File: src/rtl/fifo_read_packer.sv
// Drains a narrow FIFO and packs PACK_COUNT consecutive words into one wide
// valid/ready output beat, with flush of partial beats and a sticky underflow flag.
module fifo_read_packer #(
    parameter int FIFO_WIDTH = 16,
    parameter int PACK_COUNT = 2,
    parameter int OUT_WIDTH  = FIFO_WIDTH * PACK_COUNT,
    parameter int CNT_W      = $clog2(PACK_COUNT + 1)
) (
    input  logic                  clk,
    input  logic                  rst_n,
    input  logic [FIFO_WIDTH-1:0] fifo_data_out,
    input  logic                  fifo_empty,
    input  logic                  fifo_underflow,
    output logic                  fifo_rd_en,
    output logic [OUT_WIDTH-1:0]  out_data,
    output logic [CNT_W-1:0]      out_count,
    output logic                  out_valid,
    input  logic                  out_ready,
    input  logic                  flush,
    output logic                  flush_done,
    output logic                  busy,
    output logic                  err_underflow
);

    logic [CNT_W-1:0]     cnt;
    logic [CNT_W-1:0]     cnt_cap;
    logic                 inflight;
    logic                 flush_pend;
    logic [OUT_WIDTH-1:0] pack_reg;
    logic [OUT_WIDTH-1:0] pack_cap;
    logic [CNT_W:0]       occupancy;
    logic                 slot_free;
    logic                 beat_full;
    logic                 flush_fire;
    logic                 flush_emit;

    // Words already captured plus the one still on its way from the FIFO.
    assign occupancy  = {1'b0, cnt} + {{CNT_W{1'b0}}, inflight};
    assign fifo_rd_en = rst_n && !fifo_empty && !flush_pend
                        && (occupancy < (CNT_W+1)'(PACK_COUNT));

    // Pack state as it would be after capturing this cycle's returning word.
    always_comb begin
        pack_cap = pack_reg;
        cnt_cap  = cnt;
        if (inflight) begin
            for (int i = 0; i < PACK_COUNT; i++) begin
                if (cnt == CNT_W'(i)) begin
                    pack_cap[i*FIFO_WIDTH +: FIFO_WIDTH] = fifo_data_out;
                end
            end
            cnt_cap = cnt + CNT_W'(1);
        end
    end

    assign slot_free  = !out_valid || out_ready;
    assign beat_full  = (cnt_cap == CNT_W'(PACK_COUNT)) && slot_free;
    assign flush_fire = flush_pend && !inflight && ((cnt == '0) || slot_free);
    assign flush_emit = flush_fire && (cnt != '0);

    assign busy = (cnt != '0) || inflight || flush_pend || out_valid;

    always_ff @(posedge clk or negedge rst_n) begin
        if (!rst_n) begin
            cnt           <= '0;
            inflight      <= 1'b0;
            flush_pend    <= 1'b0;
            pack_reg      <= '0;
            out_data      <= '0;
            out_count     <= '0;
            out_valid     <= 1'b0;
            flush_done    <= 1'b0;
            err_underflow <= 1'b0;
        end else begin
            flush_done <= 1'b0;
            inflight   <= fifo_rd_en;
            cnt        <= cnt_cap;
            pack_reg   <= pack_cap;

            if (fifo_underflow) begin
                err_underflow <= 1'b1;
            end

            if (out_valid && out_ready) begin
                out_valid <= 1'b0;
            end

            // A new beat may load on the same edge the previous one is consumed.
            if (beat_full || flush_emit) begin
                out_data  <= pack_cap;
                out_count <= cnt_cap;
                out_valid <= 1'b1;
                cnt       <= '0;
                pack_reg  <= '0;
            end

            if (flush_fire) begin
                flush_pend <= 1'b0;
                flush_done <= 1'b1;
            end else if (flush && !flush_pend) begin
                flush_pend <= 1'b1;
            end
        end
    end

endmodule

File: config.mk
export PLATFORM = asap7
export DESIGN_NAME = fifo_read_packer
export DESIGN_NICKNAME = d
export VERILOG_FILES = /design/src/rtl/fifo_read_packer.sv
export SDC_FILE = /design/constraint.sdc
export NUM_CORES = 1
export LEC_CHECK = 0
export ABC_AREA = 1
export BUFFER_PORTS_ARGS = -buffer_cell BUFx2_ASAP7_75t_R
export CAP_MARGIN = 20
export CORE_UTILIZATION = 50
export CORNER = TC
export DETAILED_ROUTE_END_ITERATION = 7
export GPL_TIMING_DRIVEN = 0
export MAX_ROUTING_LAYER = M5
export PLACE_DENSITY = 0.72
export SLEW_MARGIN = 5
export SYNTH_ARGS = -nofsm -noshare
export SYNTH_HDL_FRONTEND = slang
export SYNTH_SLANG_ARGS = --single-unit
File: constraint.sdc
# times in ps, capacitances in fF
create_clock -name clk -period 420 [get_ports clk]
set_input_delay 0 -clock clk [delete_from_list [all_inputs] [get_ports clk]]
set_output_delay 0 -clock clk [all_outputs]
set_load 2 [all_outputs]
==> results.md, run 1 <==
| Parameter | This run | Unit |
| --- | --- | --- |
| Outcome | finished clean | - |
| CP delay by family, top | buffers and inverters | - |
| Count of buffer and inverter cells on the critical path | 4 | - |
| Worst-path clk slew | 22 | ps |
| PwrDens | 14700 | nW/um2 |
| Type of origin of the critical path | register | - |
| Post-CTS sizing | 0 | - |
| Via count of the first global-routing pass | 4073 | - |
| Row Count | 39 | - |
| Worst max-slew margin expressed relative to the limit | 70.9 | % |
| Buffer depth of the longest clock path | 2 | - |
| Overall overflow remaining after global route | 0 | - |
| Top-count cell post-synth | INVx1_ASAP7_75t_R | - |
| Leakage power figure | 0.0507 | uW |
| Number of cells on the critical path | 6 | - |
| Total routing resource utilization after global routing | 12.0 | % |
| First-pass detailed-route iteration total | 4 | - |
| Maximum level of the CTS H-tree | 3 | - |
| Endpoint class of the critical path | output pin | - |
| Most numerous cell types in the synthesized netlist | INVx1_ASAP7_75t_R (91), DFFASRHQNx1_ASAP7_75t_R (73), NOR2x1_ASAP7_75t_R (68) | - |
| IR drop worst, VDD | 6090 | uV |
| Syn avg cell area | 0.137 | um2 |
| Maximum clock rate | 2700 | MHz |
| Number of violations reported at the end of detailed-routing iteration 0 | 113 | - |
| Setup violators final | 0 | - |
| Startpoint-to-endpoint class of the critical path | register to output pin | - |
| Number of cells produced by synthesis | 428 | - |
| Total wire length after detailed routing | 1.17 | mm |
| Transition time at the pin with the least slew margin | 93.0 | ps |
| Ports placed on the boundary | 61 | - |
| Capture instance of the worst register-to-register path | out_data[1]$_DFFE_PN0P_ | - |
| Critical path's largest stage delay | 81 | ps |
| Final count of hold timing violations | 0 | - |
| Minimum clock period after layout | 371 | ps |
| Ys flop type | DFFASRHQNx1_ASAP7_75t_R | - |
| CTS Hold Buffers Added | 48 | - |
| Post-CTS setup repair buffer count | 0 | - |
| Final antenna-violating net count | 0 | - |
| Number of library cell types mapped by synthesis | 22 | - |
| Unrepaired setup endpoints after global routing | no | - |
| Most common cell type on the critical path | BUFx2_ASAP7_75t_R | - |
| Syn-to-layout area delta | 27.1 | % |
| Initial core utilization | 51.7 | % |
| Post-route DRC violation count | 0 | - |
| Cell count of the worst hold path | 5 | - |
| Area share of the largest cell type after synthesis | 47.3 | % |
| Worst reg2reg startpoint | cnt[0]$_DFF_PN0_ | - |
| Final hold slack | 5.00 | ps |
| TritonCTS clock tree | done | - |
| Largest clock skew in the final design | 4.01 | ps |
| Area contributors post-synth | DFFASRHQNx1_ASAP7_75t_R (47%), OAI21x1_ASAP7_75t_R (10%), NOR2x1_ASAP7_75t_R (10%) | - |
| Post-layout net count | 643 | - |
| Worst reg-to-reg path cell count | 7 | - |
| Max-slew violation count | 0 | - |
| Worst hold path type | input port to register | - |
| Slowest stage cell, crit path | DFFASRHQNx1_ASAP7_75t_R | - |
| Share of flip-flops with an asynchronous set or reset | 100 | % |
| HPWL reported at the end of detailed placement | 844 | um |
| Multi-input gate area in the final layout | 24.4 | um2 |
| Post-synthesis instance area | 58.5 | um2 |
| Die area | 164 | um2 |
| Data arrival time at the worst-slack endpoint | 371 | ps |
| Num CTS Buffers | 9 | - |
| Synth warn | 1 | - |
| Seq/Total Area, Yosys | 47.3 | % |
| Flop and latch count out of synthesis | 73 | - |
| Setup slack of the most critical reg-to-reg path | 97 | ps |
| Maximum number of pins on one net before global-route repair | 30 | - |
| Overall via count from detail_route | 4219 | - |
| First-pass GRT wire length | 1.93 | mm |
| Portion of the clock cycle consumed by the worst path in the final layout | 88.3 | % |
| Average routed wire per standard cell | 1.66 | um |
| Endpoint required time on the critical path | 420 | ps |
| Sequential Area | 27.7 | um2 |
| Count of input and output buffers | 60 | - |
| Worst Min Path Start | out_ready | - |
| Clock latency of the later-clocked register in the worst-skew pair | 63 | ps |
| Share of final-layout standard cells stronger than drive strength 1 | 26.5 | % |
| Die height | 12.8 | um |
| Number of inserted diodes | 0 | - |
| Number of max-capacitance violations reported | 0 | - |
| Worst-path fanout max | 10 | - |
| Clock root buffer | BUFx4_ASAP7_75t_R | - |
| Hold endpoint | out_valid$_DFFE_PN0P_ | - |
| Series of cell instances along the critical path | NOR2x1 -> BUFx3 -> INVx2 -> BUFx2 -> AND5x1 -> BUFx2 | - |
| Core region area | 113 | um2 |
| Final Wtd Congestion | 0.588 | - |
| Number of clock sinks seen by CTS | 73 | - |
| Area leader, netlist | DFFASRHQNx1_ASAP7_75t_R | - |
| Horizontal extent of the die | 12.8 | um |
| FILL cells | 634 | - |
| Post-DR vias/cell | 5.99 | - |
| Total negative slack | 0 | ps |
==> metrics by stage <==
stage | utilization, % | worst slack, ps | instances | area, um2 | total power, uW
finish | 65.8 | 49.1 | 704 | 74.4 | 1100
CTS | 65.8 | 49.8 | 704 | 74.4 | 1100
global route | 65.8 | 37.6 | 704 | 74.4 | 1140
global placement | 60.4 | 108 | 638 | 68.3 | 934
detailed placement | 61.0 | 101 | 640 | 69.0 | 941
floorplan | - | 132 | 500 | 61.7 | 821
==> routing by layer <==
layer	global-route usage [%]	up-vias	routed length [um]
M1	-	1620	-
M2	21.0	2366	444
M3	18.9	190	606
M4	1.75	43	80
M5	3.14	0	38
M6	-	0	0
M7	-	-	0
==> area by class of cell <==
class                      instances  area share (%)
timing repair buffer             110            11.4
multi-input combinational        233            32.8
tie                               73            4.29
buffer                            27            3.02
inverter                          94            5.58
clock inverter                     3           0.294
tap                               78            3.06
clock buffer                      13            2.29
sequential                        73            37.2
==> cells in the final DEF (no fill, tap or decap), types with 3 or more instances in the layout <==
| master | instances |
|---|---|
| AOI21x1_ASAP7_75t_R | 32 |
| NAND3x1_ASAP7_75t_R | 17 |
| BUFx2_ASAP7_75t_R | 126 |
| BUFx10_ASAP7_75t_R | 3 |
| INVx1_ASAP7_75t_R | 91 |
| BUFx3_ASAP7_75t_R | 6 |
| BUFx4_ASAP7_75t_R | 9 |
| NOR2x1_ASAP7_75t_R | 68 |
| NAND2x1_ASAP7_75t_R | 18 |
| XOR2x2_ASAP7_75t_R | 3 |
| OAI21x1_ASAP7_75t_R | 52 |
| AND3x1_ASAP7_75t_R | 33 |
| TIEHIx1_ASAP7_75t_R | 73 |
| DFFASRHQNx1_ASAP7_75t_R | 73 |
| INVx3_ASAP7_75t_R | 3 |
| INVx2_ASAP7_75t_R | 3 |
==> power by group <==
| group | total (uW) | switching (uW) | internal, uW |
|---|---|---|---|
| logic | 595 | 367 | 228 |
| registers | 348 | 29.5 | 319 |
| clock network | 153 | 73.9 | 79.0 |
==> worst register-to-register path, stage delays in order (launching register included) <==
cell	delay [ps]
DFFASRHQNx1_ASAP7_75t_R	82
NOR2x1_ASAP7_75t_R	24
BUFx3_ASAP7_75t_R	39
XOR2x2_ASAP7_75t_R	37
OAI21x1_ASAP7_75t_R	41
BUFx3_ASAP7_75t_R	46
NOR2x1_ASAP7_75t_R	23
NOR2x1_ASAP7_75t_R	13
==> how the worst max path moves through the flow <==
stage | startpoint | slack (ps) | to
after floorplan | cnt[0]$_DFF_PN0_ | 132 | out_data[0]$_DFFE_PN0P_
after global routing | cnt[0]$_DFF_PN0_ | 38 | fifo_rd_en
after detailed placement | cnt[0]$_DFF_PN0_ | 101 | out_data[1]$_DFFE_PN0P_
after global placement | cnt[0]$_DFF_PN0_ | 108 | out_data[16]$_DFFE_PN0P_
final | cnt[0]$_DFF_PN0_ | 49 | fifo_rd_en
after CTS | cnt[0]$_DFF_PN0_ | 50 | fifo_rd_en
==> cell families after synthesis <==
logic type | synth area share, %
compound gates | 17.2
simple gates | 23.7
buf+inv | 10.9
xor+xnor | 0.822
other cells | 0.0747
flops | 47.3
No activity file was read; power rests on OpenSTA's default activity.
==> run 2: changes to the inputs <==
--- a/config.mk
+++ b/config.mk
@@ -10,6 +10,7 @@
 export CAP_MARGIN = 20
 export CORE_UTILIZATION = 50
 export CORNER = TC
+export CTS_BUF_LIST = BUFx2_ASAP7_75t_R
 export DETAILED_ROUTE_END_ITERATION = 7
 export GPL_TIMING_DRIVEN = 0
 export MAX_ROUTING_LAYER = M5
==> run 2 against run 1 <==
Against the previous run: cell count is 2.3% higher; sequential share of layout area is 0.17 points lower; critical endpoint unchanged; largest cell class unchanged; clock skew is 2.8 ps higher; sequential cell count stayed put; maximum frequency is 1.6% lower; critical path depth stayed put; register-to-register slack worse by 6 ps; worst hold slack hardly changed; non-clock buffer count is 16 higher; critical path type unchanged; routed wire length is 2.1% higher; first-iteration DRC count is 22% lower; count of clock-buffer cells in the layout is 4 lower.
==> results.md, run 2 (synthesis results as in run 1) <==
| Parameter | This run | Unit |
| --- | --- | --- |
| Outcome | finished clean | - |
| Final Worst Setup Slack | 43.1 | ps |
| Startpoint-to-endpoint class of the critical path | register to output pin | - |
| Syn-to-layout area delta | 27.7 | % |
| Number of inserted diodes | 0 | - |
| Type of origin of the critical path | register | - |
| Via count of the first global-routing pass | 4099 | - |
| Pre-CTS worst setup slack | 101 | ps |
| Portion of the clock cycle consumed by the worst path in the final layout | 89.7 | % |
| Worst-path fanout max | 10 | - |
| Number of violations reported at the end of detailed-routing iteration 0 | 88 | - |
| Overall overflow remaining after global route | 0 | - |
| TritonCTS clock tree | done | - |
| Core region area | 113 | um2 |
| Maximum level of the CTS H-tree | 3 | - |
| Post-layout net count | 659 | - |
| Endpoint required time on the critical path | 420 | ps |
| Highest-count cells in the layout ignoring fill and taps | BUFx2_ASAP7_75t_R (151), INVx1_ASAP7_75t_R (91), DFFASRHQNx1_ASAP7_75t_R (73), TIEHIx1_ASAP7_75t_R (73), NOR2x1_ASAP7_75t_R (68) | - |
| Endpoint class of the critical path | output pin | - |
| Total wire length after detailed routing | 1.19 | mm |
| Final hold slack | 4.96 | ps |
| Worst hold path type | input port to register | - |
| First-pass detailed-route iteration total | 3 | - |
| Horizontal extent of the die | 12.8 | um |
| Total power | 1050 | uW |
| Row Count | 39 | - |
| Final antenna-violating net count | 0 | - |
| Die area | 164 | um2 |
| Share of final-layout standard cells stronger than drive strength 1 | 28.3 | % |
| Fin util | 66.1 | % |
| Most common library cell in the layout ignoring fill and taps | BUFx2_ASAP7_75t_R | - |
| Final Wtd Congestion | 0.588 | - |
| Maximum number of pins on one net before global-route repair | 30 | - |
| Transition time at the pin with the least slew margin | 93.7 | ps |
| Post-route DRC violation count | 0 | - |
| Setup violators final | 0 | - |
| Leakage power figure | 0.0504 | uW |
| Largest clock skew in the final design | 6.82 | ps |
| CTS Hold Buffers Added | 55 | - |
| Die height | 12.8 | um |
| Final count of hold timing violations | 0 | - |
| Clock root buffer | BUFx2_ASAP7_75t_R | - |
| Post-CTS sizing | 0 | - |
| Clock latency of the later-clocked register in the worst-skew pair | 66 | ps |
| IR drop worst, VDD | 5350 | uV |
| Total routing resource utilization after global routing | 12.1 | % |
| Maximum clock rate | 2650 | MHz |
| Worst-path clk slew | 35 | ps |
| PwrDens | 14000 | nW/um2 |
| Count of input and output buffers | 60 | - |
| Num CTS Buffers | 9 | - |
| Max-slew violation count | 0 | - |
| Post-DR vias/cell | 5.96 | - |
| Ports placed on the boundary | 61 | - |
| First-pass GRT wire length | 1.95 | mm |
| Number of clock sinks seen by CTS | 73 | - |
| Post-CTS setup repair buffer count | 0 | - |
| Data arrival time at the worst-slack endpoint | 377 | ps |
| Worst max-slew margin expressed relative to the limit | 70.7 | % |
| Overall via count from detail_route | 4292 | - |
| Average routed wire per standard cell | 1.66 | um |
| Unrepaired setup endpoints after global routing | no | - |
| HPWL reported at the end of detailed placement | 844 | um |
| Initial core utilization | 51.7 | % |
| Number of max-capacitance violations reported | 0 | - |
| Total negative slack | 0 | ps |
| Minimum clock period after layout | 377 | ps |
| Buffer depth of the longest clock path | 2 | - |
run 2: cell types whose count changed in the layout (fill, tap and decap cells not counted), sizes merged:
cell  before  now
INV       97  101
BUF      150  162
run 2: worst max-delay path, stage by stage, from the launching register on:
cell,delay [ps]
DFFASRHQNx1_ASAP7_75t_R,85
NOR2x1_ASAP7_75t_R,24
BUFx3_ASAP7_75t_R,38
INVx2_ASAP7_75t_R,33
BUFx2_ASAP7_75t_R,49
AND5x1_ASAP7_75t_R,53
BUFx2_ASAP7_75t_R,26
run 2: per-stage QoR:
| stage | cell area [um2] | std cells |
|---|---|---|
| 2_1_floorplan | 61.7 | 500 |
| 3_3_place_gp | 68.3 | 638 |
| 3_5_place_dp | 69.0 | 640 |
| 4_1_cts | 74.1 | 711 |
| 5_1_grt | 74.8 | 720 |
| 6_report | 74.8 | 720 |
run 2: routing by layer:
metal	global-route usage, %	wire (um)
M4	1.77	83
M3	19.0	614
M7	-	0
M6	-	0
M2	21.2	454
M5	3.36	41
run 2: layout make-up:
| cell class | instances | area [um2] |
|---|---|---|
| flip-flops and latches | 73 | 27.7 |
| fillers | 630 | 38.4 |
| inverters | 94 | 4.16 |
| clock inverters | 7 | 0.452 |
| tie cells | 73 | 3.19 |
| clock buffers | 9 | 0.656 |
| multi-input cells | 233 | 24.4 |
| plain buffers | 27 | 2.25 |
| repair buffers | 126 | 9.68 |
| well taps | 78 | 2.27 |
run 2: power by group:
| group | switching [uW] | internal [uW] | total [uW] | leakage, uW |
|---|---|---|---|---|
| clock network | 74.1 | 26.8 | 101 | 0.00105 |
| registers | 29.5 | 318 | 347 | 0.0121 |
| logic | 368 | 230 | 598 | 0.0372 |
run 2: final timing paths:
check,from,end,slack [ps],cells past startpoint
hold reg to reg,out_count[1]$_DFFE_PN0P_,out_count[1]$_DFFE_PN0P_,55,1
setup / recovery,cnt[0]$_DFF_PN0_,fifo_rd_en,43,6
max in group asynchronous,rst_n,pack_reg[3]$_DFF_PN0_,338,8
min in group asynchronous,rst_n,pack_reg[30]$_DFF_PN0_,18,7
hold / removal,fifo_data_out[8],pack_reg[8]$_DFF_PN0_,5,6
setup reg to reg,cnt[0]$_DFF_PN0_,out_data[1]$_DFFE_PN0P_,91,7
